[src/rtl/store_unit.sv]
// store_unit: uPOWER byte/half/word/doubleword store with split-beat memory writes
module store_unit (
  input  logic        clk,
  input  logic        rst_n,
  input  logic        store_valid,
  output logic        store_ready,
  input  logic [5:0]  opcode,
  input  logic [63:0] addr,
  input  logic [63:0] store_data,
  output logic        mem_req,
  output logic [63:0] mem_addr,
  output logic [63:0] mem_wdata,
  output logic [7:0]  mem_be,
  input  logic        mem_ack,
  output logic        store_done,
  output logic        store_err
);
  typedef enum logic [1:0] {IDLE, BEAT0, BEAT1} state_t;
  state_t state, state_nx;
  logic [5:0]   op_q;
  logic [63:0]  addr_q, data_q, base, data_mask;
  logic [3:0]   nb;
  logic [2:0]   off;
  logic [7:0]   lane_mask;
  logic [127:0] img_d;
  logic [15:0]  img_m;
  logic         split, accept, legal, last_ack;

  function automatic logic [3:0] op_bytes(input logic [5:0] op);
    return op == 6'd38 ? 4'd1 : op == 6'd44 ? 4'd2 : op == 6'd36 ? 4'd4 : op == 6'd62 ? 4'd8 : 4'd0;
  endfunction

  assign accept    = store_valid && store_ready;
  assign legal     = op_bytes(opcode) != 4'd0;
  assign nb        = op_bytes(op_q);
  assign off       = addr_q[2:0];
  assign base      = {addr_q[63:3], 3'b000};
  assign lane_mask = 8'hFF >> (4'd8 - nb);
  assign data_mask = 64'hFFFF_FFFF_FFFF_FFFF >> (7'd64 - {nb, 3'b000});
  assign img_d     = {64'd0, data_q & data_mask} << {off, 3'b000};
  assign img_m     = {8'd0, lane_mask} << off;
  assign split     = ({1'b0, off} + nb) > 4'd8;
  assign last_ack  = mem_ack && ((state == BEAT0 && !split) || state == BEAT1);

  // state register, request latch and one-cycle status pulses
  always_ff @(posedge clk or negedge rst_n) begin
    if (!rst_n) begin
      state      <= IDLE;
      op_q       <= '0;
      addr_q     <= '0;
      data_q     <= '0;
      store_done <= 1'b0;
      store_err  <= 1'b0;
    end else begin
      state      <= state_nx;
      store_done <= last_ack;
      store_err  <= accept && !legal;
      if (accept) begin
        op_q   <= opcode;
        addr_q <= addr;
        data_q <= store_data;
      end
    end
  end

  // next state: illegal opcodes never leave IDLE; second beat only when the store crosses a doubleword
  always_comb begin
    state_nx = state;
    case (state)
      IDLE:    state_nx = accept && legal ? BEAT0 : IDLE;
      BEAT0:   state_nx = mem_ack ? (split ? BEAT1 : IDLE) : BEAT0;
      BEAT1:   state_nx = mem_ack ? IDLE : BEAT1;
      default: state_nx = IDLE;
    endcase
  end

  // beat outputs decoded from state so they hold steady until ack and read zero when idle
  always_comb begin
    store_ready = state == IDLE;
    mem_req     = state != IDLE;
    mem_addr    = state == BEAT0 ? base : state == BEAT1 ? base + 64'd8 : 64'd0;
    mem_wdata   = state == BEAT0 ? img_d[63:0] : state == BEAT1 ? img_d[127:64] : 64'd0;
    mem_be      = state == BEAT0 ? img_m[7:0] : state == BEAT1 ? img_m[15:8] : 8'd0;
  end
endmodule

[config.mk]
export PLATFORM = ihp-sg13g2
export DESIGN_NAME = store_unit
export DESIGN_NICKNAME = d
export VERILOG_FILES = /design/src/rtl/store_unit.sv
export SDC_FILE = /design/constraint.sdc
export NUM_CORES = 1
export LEC_CHECK = 0
export ABC_AREA = 1
export BUFFER_PORTS_ARGS = -buffer_cell sg13g2_buf_2
export CAP_MARGIN = 20
export CORE_MARGIN = 24
export CORE_UTILIZATION = 30
export DETAILED_ROUTE_END_ITERATION = 8
export PLACE_DENSITY = 0.52
export RECOVER_POWER = 100
export SYNTH_ARGS = -nofsm -noshare
export SYNTH_HDL_FRONTEND = slang
export SYNTH_SLANG_ARGS = --single-unit
[constraint.sdc]
create_clock -name clk -period 1.97 [get_ports clk]
set_clock_uncertainty 0.05 [all_clocks]
set_input_delay 0.197 -clock clk [delete_from_list [all_inputs] [get_ports clk]]
set_output_delay 0.197 -clock clk [all_outputs]
set_load 0.01 [all_outputs]
## Word-level counts from Yosys, hierarchy flattened

Cells that the tools add are included.

| word-level totals | value |
|---|---|
| output and inout port bits | 140 |
| register bits | 138 |

| operators by class | value |
|---|---|
| magnitude comparators | 1 |
| mux-type cells | 19 |
| shift-type cells | 4 |
| add/sub/neg operators | 4 |
| bitwise logic cells | 1 |
| eq/ne operators | 10 |
| reduce and logical (&&, ||, !) cells | 11 |

Operators with widths:

| kind | count |
|---|---|
| $mux W64 | 4 |
| $shl A64 B6 Y128 | 1 |
| $add A64 B4 Y64 const B | 1 |
| $and A64 B64 Y64 | 1 |
| $shr A64 B7 Y64 const A | 1 |
| $eq A6 B6 Y1 const B | 8 |
| $mux W4 | 8 |
| $mux W8 | 2 |
| $shl A8 B3 Y16 | 1 |
| $shr A8 B4 Y8 const A | 1 |
| $sub A7 B7 Y7 const A | 1 |
| $mux W2 | 3 |
| $pmux W2 S3 | 1 |
| $logic_and A1 B1 Y1 | 5 |
| $add A3 B4 Y4 | 1 |
| $gt A4 B4 Y1 const B | 1 |
| $reduce_bool A4 Y1 | 1 |
| $sub A4 B4 Y4 const A | 1 |
| $eq A2 B1 Y1 const B | 1 |
| $eq A2 B2 Y1 const B | 1 |
| $logic_not A1 Y1 | 2 |
| $logic_not A2 Y1 | 1 |
| $reduce_bool A2 Y1 | 1 |
| $logic_or A1 B1 Y1 | 1 |
| $mux W1 | 1 |

## Depth between registers and ports, before layout

Gate-level depths: netlist of run 1.

| depth | value |
|---|---|
| depth in word-level cells | 11 |
| depth in mapped cells | 16 |

## Worst setup path before layout of run 1

Ideal clock, no wire load.

| path | value |
|---|---|
| kind | register to output |
| from | register addr_q[3] |
| to | output port mem_addr[35] |
| path buffers | 2 |
| required time | 1.723 ns |
| slack | 0.357 ns |
| arrival | 1.366 ns |
| stages on the path, launching flop included | 13 |
| cells stage by stage | dfrbpq_1 > buf_8 > nand2_2 > nor3_2 > nand4_1 > buf_4 > nor2_2 > nand2_2 > nor2_2 > nand4_1 > nor2_2 > nor2_1 > nor3_1 |

| on the way | value |
|---|---|
| word-level cells in the longest chain between the ends | 3 |

Ends and longest elaborated chain:

| item | RTL line | source |
|---|---|---|
| start: declaration | 21 | `logic [63:0] addr_q, data_q, base, data_mask;` |
| start signal: assignment | 60 | `addr_q <= addr;` |
| $add A64 B4 Y64 | 81 | `mem_addr = state == BEAT0 ? base : state == BEAT1 ? base + 64'd8 : 64'd0;` |
| $mux W64 (2 in series) | 81 |  |
| end: declaration | 11 | `output logic [63:0] mem_addr,` |

No other way between the ends.

## Worst setup path after layout of run 1

| path | value |
|---|---|
| from | register op_q[2] |
| to | output port mem_wdata[16] |

| on the way | value |
|---|---|
| word-level cells in the longest chain between the ends | 11 |
| elaborated cells between the ends (all ways) | 14 |
| those cells by class | 1 x add/sub; 4 x eq/ne; 2 x shift; 6 x mux; 1 x bitwise |

Ends and longest elaborated chain:

| item | RTL line | source |
|---|---|---|
| start: declaration | 20 | `logic [5:0] op_q;` |
| start signal: assignment | 59 | `op_q <= opcode;` |
| $eq A6 B6 Y1 | 30 | `return op == 6'd38 ? 4'd1 : op == 6'd44 ? 4'd2 : op == 6'd36 ? 4'd4 : op == 6'd62 ? 4'd8 : 4'd0;` |
| $mux W4 (3 in series) | 30 |  |
| $mux W4 (*) | 30 |  |
| $sub A7 B7 Y7 (*) | 39 | `assign data_mask = 64'hFFFF_FFFF_FFFF_FFFF >> (7'd64 - {nb, 3'b000});` |
| $shr A64 B7 Y64 (*) | 39 |  |
| $and A64 B64 Y64 (*) | 40 | `assign img_d = {64'd0, data_q & data_mask} << {off, 3'b000};` |
| $shl A64 B6 Y128 (*) | 40 |  |
| $mux W64 | 82 | `mem_wdata = state == BEAT0 ? img_d[63:0] : state == BEAT1 ? img_d[127:64] : 64'd0;` |
| $mux W64 (*) | 82 |  |
| end: declaration | 12 | `output logic [63:0] mem_wdata,` |

Every way passes the cells marked *; elsewhere a longest branch is shown, timed or not.

==> results.toml, run 1 <==
[global_route]
track_usage_pct = 9.48
initial_antenna_violation_count = 0
global_route.overflow_total = 0
grt_first_pass_wirelength_mm = 91.6
first_global_vias = 12359
grt_max_degree = 17

[setup_path]
r2r.worst_path.cells = 17
path_max_fanout = 6
critical_path_buf_inv_count = 5
max_stage_delay_ns = 0.19
slowest_stage = "sg13g2_dfrbpq_2"
timing_worst_setup_path_type = "flop to output port"
crit_path_start_kind = "flop"
timing.critical_path.to_type = "output port"
worst_ep_arrival_time_ns = 1.92
critical_path_required_ns = 1.72
cp_common_cell = "sg13g2_nand3_1"
crit_cells = 16
worstPathCellList = "nand2_2, nor2b_2, buf_1, nand2b_1, nand3_1, nand2_2, nor2b_2, buf_8, buf_8, nand3_1, nand2_1, inv_2, o21ai_1, nand2_1, nand3_1, buf_2"
cell_class_contributing_the_biggest_share_of_worst_path_delay = "simple AND/OR/NAND/NOR gates"

[layout]
filler_cell_count = 3607
post-route-util_pct = 46.7
layout.cells.most_common = "sg13g2_buf_2"
area_growth_from_synthesis_to_final_layout_pct = 53.7
layout.cells.most_common_list = "sg13g2_buf_2 (311), sg13g2_buf_1 (258), sg13g2_nand3_1 (211)"
post-route-cell-area_um2 = 27600
final_layout_size_suffix_gt1_share_pct = 31.6
finish.net_count = 2229
finish.cell_count_without_fillers = 2099
final_antenna_diode_count = 0

[power_and_ir_drop]
seqPwrFrac_pct = 45.8
p_sw_mw = 2.15
cellInternalPower_mw = 7.36
total_leakage_power_nw = 2180
comb_power_share_pct = 16.9
power_density_nw_per_um2 = 344
power_frac_clock_pct = 37.3
peak_supply_drop_uv = 8690
total_power_mw = 9.51
switching_share_pct = 22.6

[timing]
timing.final.crit_period_ns = 2.16
worst_slew_pin_slew_ns = 0.268
drv_fanout = 1
final-hold-violation-count = 0
setup-tns-final_ns = -12.79
setup_violations = 109
fin_worst_hold_slack_ns = 0.0250
max_slew_violation_total_from_the_final_report = 0
layout_worst_path_cycle_share_pct = 110
rsz0062_at_grt = "yes"
fmax_ghz = 0.462
timing.slew.headroom_pct = 89.3
setup_slack_after_layout_ns = -0.194

[clocking]
clock_tree.buffer_depth = 3
root_buffer = "sg13g2_buf_8"
cts_tree = "built"
cts_max_level = 5
clock_latency_ns = 0.37
clk_pin_slew_ns = 0.03
tritoncts_num_sinks = 138
cts_inserted_buffers = 49

[logic_synthesis]
ys_seq_elements = 138
number_of_different_library_cells_in_the_post_synthesis_netlist = 33
yosys.area.top_type_share_pct = 37.6
yosys.area.top_type = "sg13g2_dfrbpq_1"
synth_warn = 1
synth.avg_cell_area_um2 = 12.9
synthesis.instances = 1391
yosysSeqAreaShare_pct = 37.6
ys_top_cells_by_area = "sg13g2_dfrbpq_1 (38%), sg13g2_nand3_1 (11%), sg13g2_nand2_1 (10%), sg13g2_mux2_1 (9.1%), sg13g2_a21oi_1 (5.2%)"
ys_dominant_reg_cell = "sg13g2_dfrbpq_1"
netlist_area_um2 = 18000

[floorplan]
chipHeight_um = 293
num_io_pins = 278
nWellTaps = 0
die-width_um = 293
row_count = 64
full_die_area_um2 = 85700
design.core.area_um2 = 59100
floorplan.initialDensity_pct = 30.4

[placed_design]
placed_cell_area_um2 = 21300
globalplace.congestion = 0.589
detailedPlacementHpwl_mm = 50.1
dp_worst_setup_slack_ns = 0.0362
placedCellCount = 1771
port_buffers = 274

[run]
drv_cap = 0

[route]
dr_total_vias = 12246
antenna_violating_nets_post_route = 0
detail_route.wl_per_cell_um = 30.2
drt_first_iter_violations = 842
post_detailed_route_drc_marker_count = 0
route.final.wire_length_mm = 63.4
drtPass1Iterations = 4
via_per_inst = 5.83

[outcome]
run_status = "finished with violations"
failed_checks = "max-fanout violations, negative setup slack"

[min_path]
holdCritPathClass = "input pin to flop"
worst_hold_path.num_cells = 2
## synthesized netlist by cell type, types with 22 or more instances
library cell     instances
sg13g2_dfrbpq_1        138
sg13g2_nor3_1           39
sg13g2_nand2_1         257
sg13g2_mux2_1           90
sg13g2_nor2b_1          22
sg13g2_buf_1            86
sg13g2_o21ai_1          81
sg13g2_a22oi_1          22
sg13g2_inv_1           123
sg13g2_a21oi_1         103
sg13g2_nor2_1          125
sg13g2_nand3_1         211
## logic make-up after synthesis
family	Yosys count	synth area share (%)
multiplexers	91	9.20
XOR/XNOR	2	0.161
buffers and inverters	224	8.32
AO/OA/AOI/OAI	221	11.8
other	1	0.0404
AND/OR/NAND/NOR	714	32.9
flip-flops	138	37.6
## timing repair
action / CTS / global route
endpoints found under the hold margin: 135 / 0
pin swaps: 107 / 105
resized for setup: 232 / 123
endpoints found under the setup margin: 123 / 129
hold buffers: 133 / 0
setup buffers: 128 / 35
## state kept, by name, indices dropped and copies added (netlist names)
| register | flops |
|---|---|
| addr_q | 64 |
| data_q | 64 |
| op_q | 6 |
| state | 2 |
| store_done | 1 |
| store_err | 1 |
## worst paths after layout
kind	startpoint	endpoint	slack (ns)
max reg2reg	op_q[2]	state[1]	0.29
min reg2reg	op_q[0]	op_q[0]	0.24
max in group asynchronous	rst_n	data_q[7]	0.93
min	store_data[30]	data_q[30]	0.03
max	op_q[2]	mem_wdata[16]	-0.19
min in group asynchronous	rst_n	addr_q[54]	0.29
## power groups by stage
stage,logic (mW),registers [mW],clock network [mW]
final,1.60,4.36,3.55
after global routing,1.75,4.39,3.73
after detailed placement,1.21,4.37,0
after global placement,1.20,4.37,0
after floorplan,0.764,4.28,0
after CTS,1.54,4.35,3.57
## area by class of cell
| class | count | area [um2] | area share (%) |
|---|---|---|---|
| clock buffers | 49 | 1500 | 5.45 |
| flip-flops and latches | 138 | 6780 | 24.6 |
| clock inverters | 10 | 54.4 | 0.197 |
| repair buffers | 745 | 7960 | 28.8 |
| inverters | 126 | 793 | 2.87 |
| multi-input cells | 1028 | 10500 | 38.0 |
| tie cells | 3 | 21.8 | 0.0788 |
## routing by layer
metal	vias up	wire length, um	GRT usage, %
Metal3	415	28200	15.1
Metal2	5642	32200	23.3
Metal4	0	2980	0.453
Metal5	-	0	0
Metal1	6189	-	-
Power figures use the tool's default switching activity.
==> run 2: changes to the inputs <==
Settings changed: CELL_PAD_IN_SITES_DETAIL_PLACEMENT set to 1, CELL_PAD_IN_SITES_GLOBAL_PLACEMENT set to 1, PLACE_DENSITY 0.52 to 0.66, SLEW_MARGIN set to 20.
==> run 2 against run 1 <==
The flow still finishes with violations (max-fanout violations, negative setup slack). Final area is 1.2% higher. Final cell count rose by 0.38%. Core utilization up 0.55 points. Critical path depth unchanged. Total power rose by 1.1%. Flip-flop and latch count is the same. Register-to-register slack worse by 0.08 ns. Non-clock buffer count is 8 higher. Global-route usage up 0.87 points. Clock power barely moved. Via count grew 4.3%. Combinational power up 5%. Largest power group unchanged. Highest routed layer is now Metal5.
==> results.toml, run 2 (synthesized netlist as in run 1, its figures left out) <==
[layout]
final_layout_size_suffix_gt1_share_pct = 31.3
post-route-cell-area_um2 = 27900
final_antenna_diode_count = 0
layout.cells.most_common_list = "sg13g2_buf_2 (316), sg13g2_buf_1 (246), sg13g2_nand3_1 (211)"
area_growth_from_synthesis_to_final_layout_pct = 55.5
layout.cells.most_common = "sg13g2_buf_2"
layout_top_registers = "addr_q x64, data_q x64, op_q x6"
finish.net_count = 2237

[placed_design]
detailedPlacementHpwl_mm = 52.3
dp_worst_setup_slack_ns = 0.0146
placed_cell_area_um2 = 21100
port_buffers = 274
globalplace.congestion = 0.577

[setup_path]
timing.critical_path.to_type = "output port"
path_max_fanout = 6
timing_worst_setup_path_type = "flop to output port"
worst_ep_arrival_time_ns = 2.03
critical_path_required_ns = 1.72
setup.reg_to_reg.worst_slack_ns = 0.21
crit_path_start_kind = "flop"

[floorplan]
design.core.area_um2 = 59100
die-width_um = 293
num_io_pins = 278
chipHeight_um = 293
floorplan.initialDensity_pct = 30.4
nWellTaps = 0
full_die_area_um2 = 85700
row_count = 64

[timing]
setup_violations = 121
final-hold-violation-count = 0
setup-tns-final_ns = -24.27
timing.slew.headroom_pct = 86.4
setup_slack_after_layout_ns = -0.307
layout_worst_path_cycle_share_pct = 116
drv_fanout = 1
rsz0062_at_grt = "yes"
fmax_ghz = 0.439
max_slew_violation_total_from_the_final_report = 0
timing.final.crit_period_ns = 2.28
worst_slew_pin_slew_ns = 0.340

[min_path]
holdCritPathClass = "input pin to asynchronous set/reset pin"

[clocking]
clock_tree.buffer_depth = 3
clock_latency_ns = 0.38
tritoncts_num_sinks = 138
root_buffer = "sg13g2_buf_8"
cts_inserted_buffers = 49
clk_pin_slew_ns = 0.03
cts_tree = "built"
cts_max_level = 5

[route]
metal3RoutedLength_mm = 29.8
route.final.wire_length_mm = 70.5
detail_route.wl_per_cell_um = 33.4
antenna_violating_nets_post_route = 0
dr_wl_metal4_mm = 3.30
drtPass1Iterations = 4
wirelength_metal2_mm = 37.4
dr_total_vias = 12772
post_detailed_route_drc_marker_count = 0
via_per_inst = 6.06
drt_first_iter_violations = 878

[global_route]
global_route.overflow_total = 0
grt_first_pass_wirelength_mm = 100
track_usage_pct = 10.4
initial_antenna_violation_count = 0
grt_max_degree = 17
first_global_vias = 13023

[power_and_ir_drop]
total_leakage_power_nw = 1970
peak_supply_drop_uv = 13700
power_density_nw_per_um2 = 344
total_power_mw = 9.61

[outcome]
failed_checks = "max-fanout violations, negative setup slack"
run_status = "finished with violations"

[run]
drv_cap = 0
## run 2: power breakdown
group          switching (mW)  total [mW]  internal [mW]
Sequential              0.215        4.37           4.15
Combinational           0.872        1.68          0.804
Clock                    1.14        3.56           2.42
Total                    2.23        9.61           7.38
## run 2: timing repair
item | in CTS | in global routing
pin swaps | 117 | 122
cloned | 0 | 0
hold buffers | 135 | 0
hold endpoints to repair | 137 | 0
setup buffers | 109 | 60
endpoints found under the setup margin | 124 | 124
gates resized for setup | 261 | 106
## run 2: final cells by class
type | instances | area, um2
repair buffers | 753 | 8380
inverters | 126 | 789
clock buffers | 49 | 1500
multi-input cells | 1028 | 10400
clock inverters | 10 | 54.4
tie cells | 3 | 21.8
fillers | 4233 | 31200
flip-flops and latches | 138 | 6790
## run 2: per-stage QoR
stage | hold WS, ns | util, % | cells
floorplan | 0.218 | - | 1393
global placement | 0.239 | 35.8 | 1756
detailed placement | 0.242 | 35.8 | 1756
CTS | 0.0506 | 45.8 | 2057
global route | 0.223 | 47.3 | 2107
finish | 0.225 | 47.3 | 2107
## run 2: metal layers
layer / up-vias / track usage (%) / share of wire (%)
Metal5: - / 0 / 0.0099
Metal4: 2 / 0.528 / 4.7
Metal3: 413 / 15.8 / 42
Metal2: 6153 / 26.2 / 53
Metal1: 6204 / - / -
## run 2: final timing paths
path / endpoint / depth (start not counted) / startpoint
min: addr_q[47] / 1 / rst_n
max: mem_wdata[18] / 16 / op_q[5]
min in group clk: op_q[0] / 2 / op_q[0]
max in group asynchronous: addr_q[17] / 4 / rst_n
max reg2reg: state[1] / 16 / op_q[5]
min reg2reg: op_q[0] / 2 / op_q[0]
## run 2: critical path: stages, from the launching register on
cell and delay, ns:
sg13g2_dfrbpq_2 0.19, sg13g2_nand2_2 0.07, sg13g2_nor2b_2 0.06, sg13g2_nand4_1 0.14
sg13g2_nand3_1 0.09, sg13g2_nand2_1 0.12, sg13g2_nor2b_1 0.12, sg13g2_buf_8 0.13
sg13g2_buf_8 0.08, sg13g2_buf_16 0.07, sg13g2_nand3_1 0.08, sg13g2_nand2_1 0.06
sg13g2_inv_2 0.04, sg13g2_o21ai_1 0.14, sg13g2_nand2_1 0.10, sg13g2_nand3_1 0.08
sg13g2_buf_2 0.10
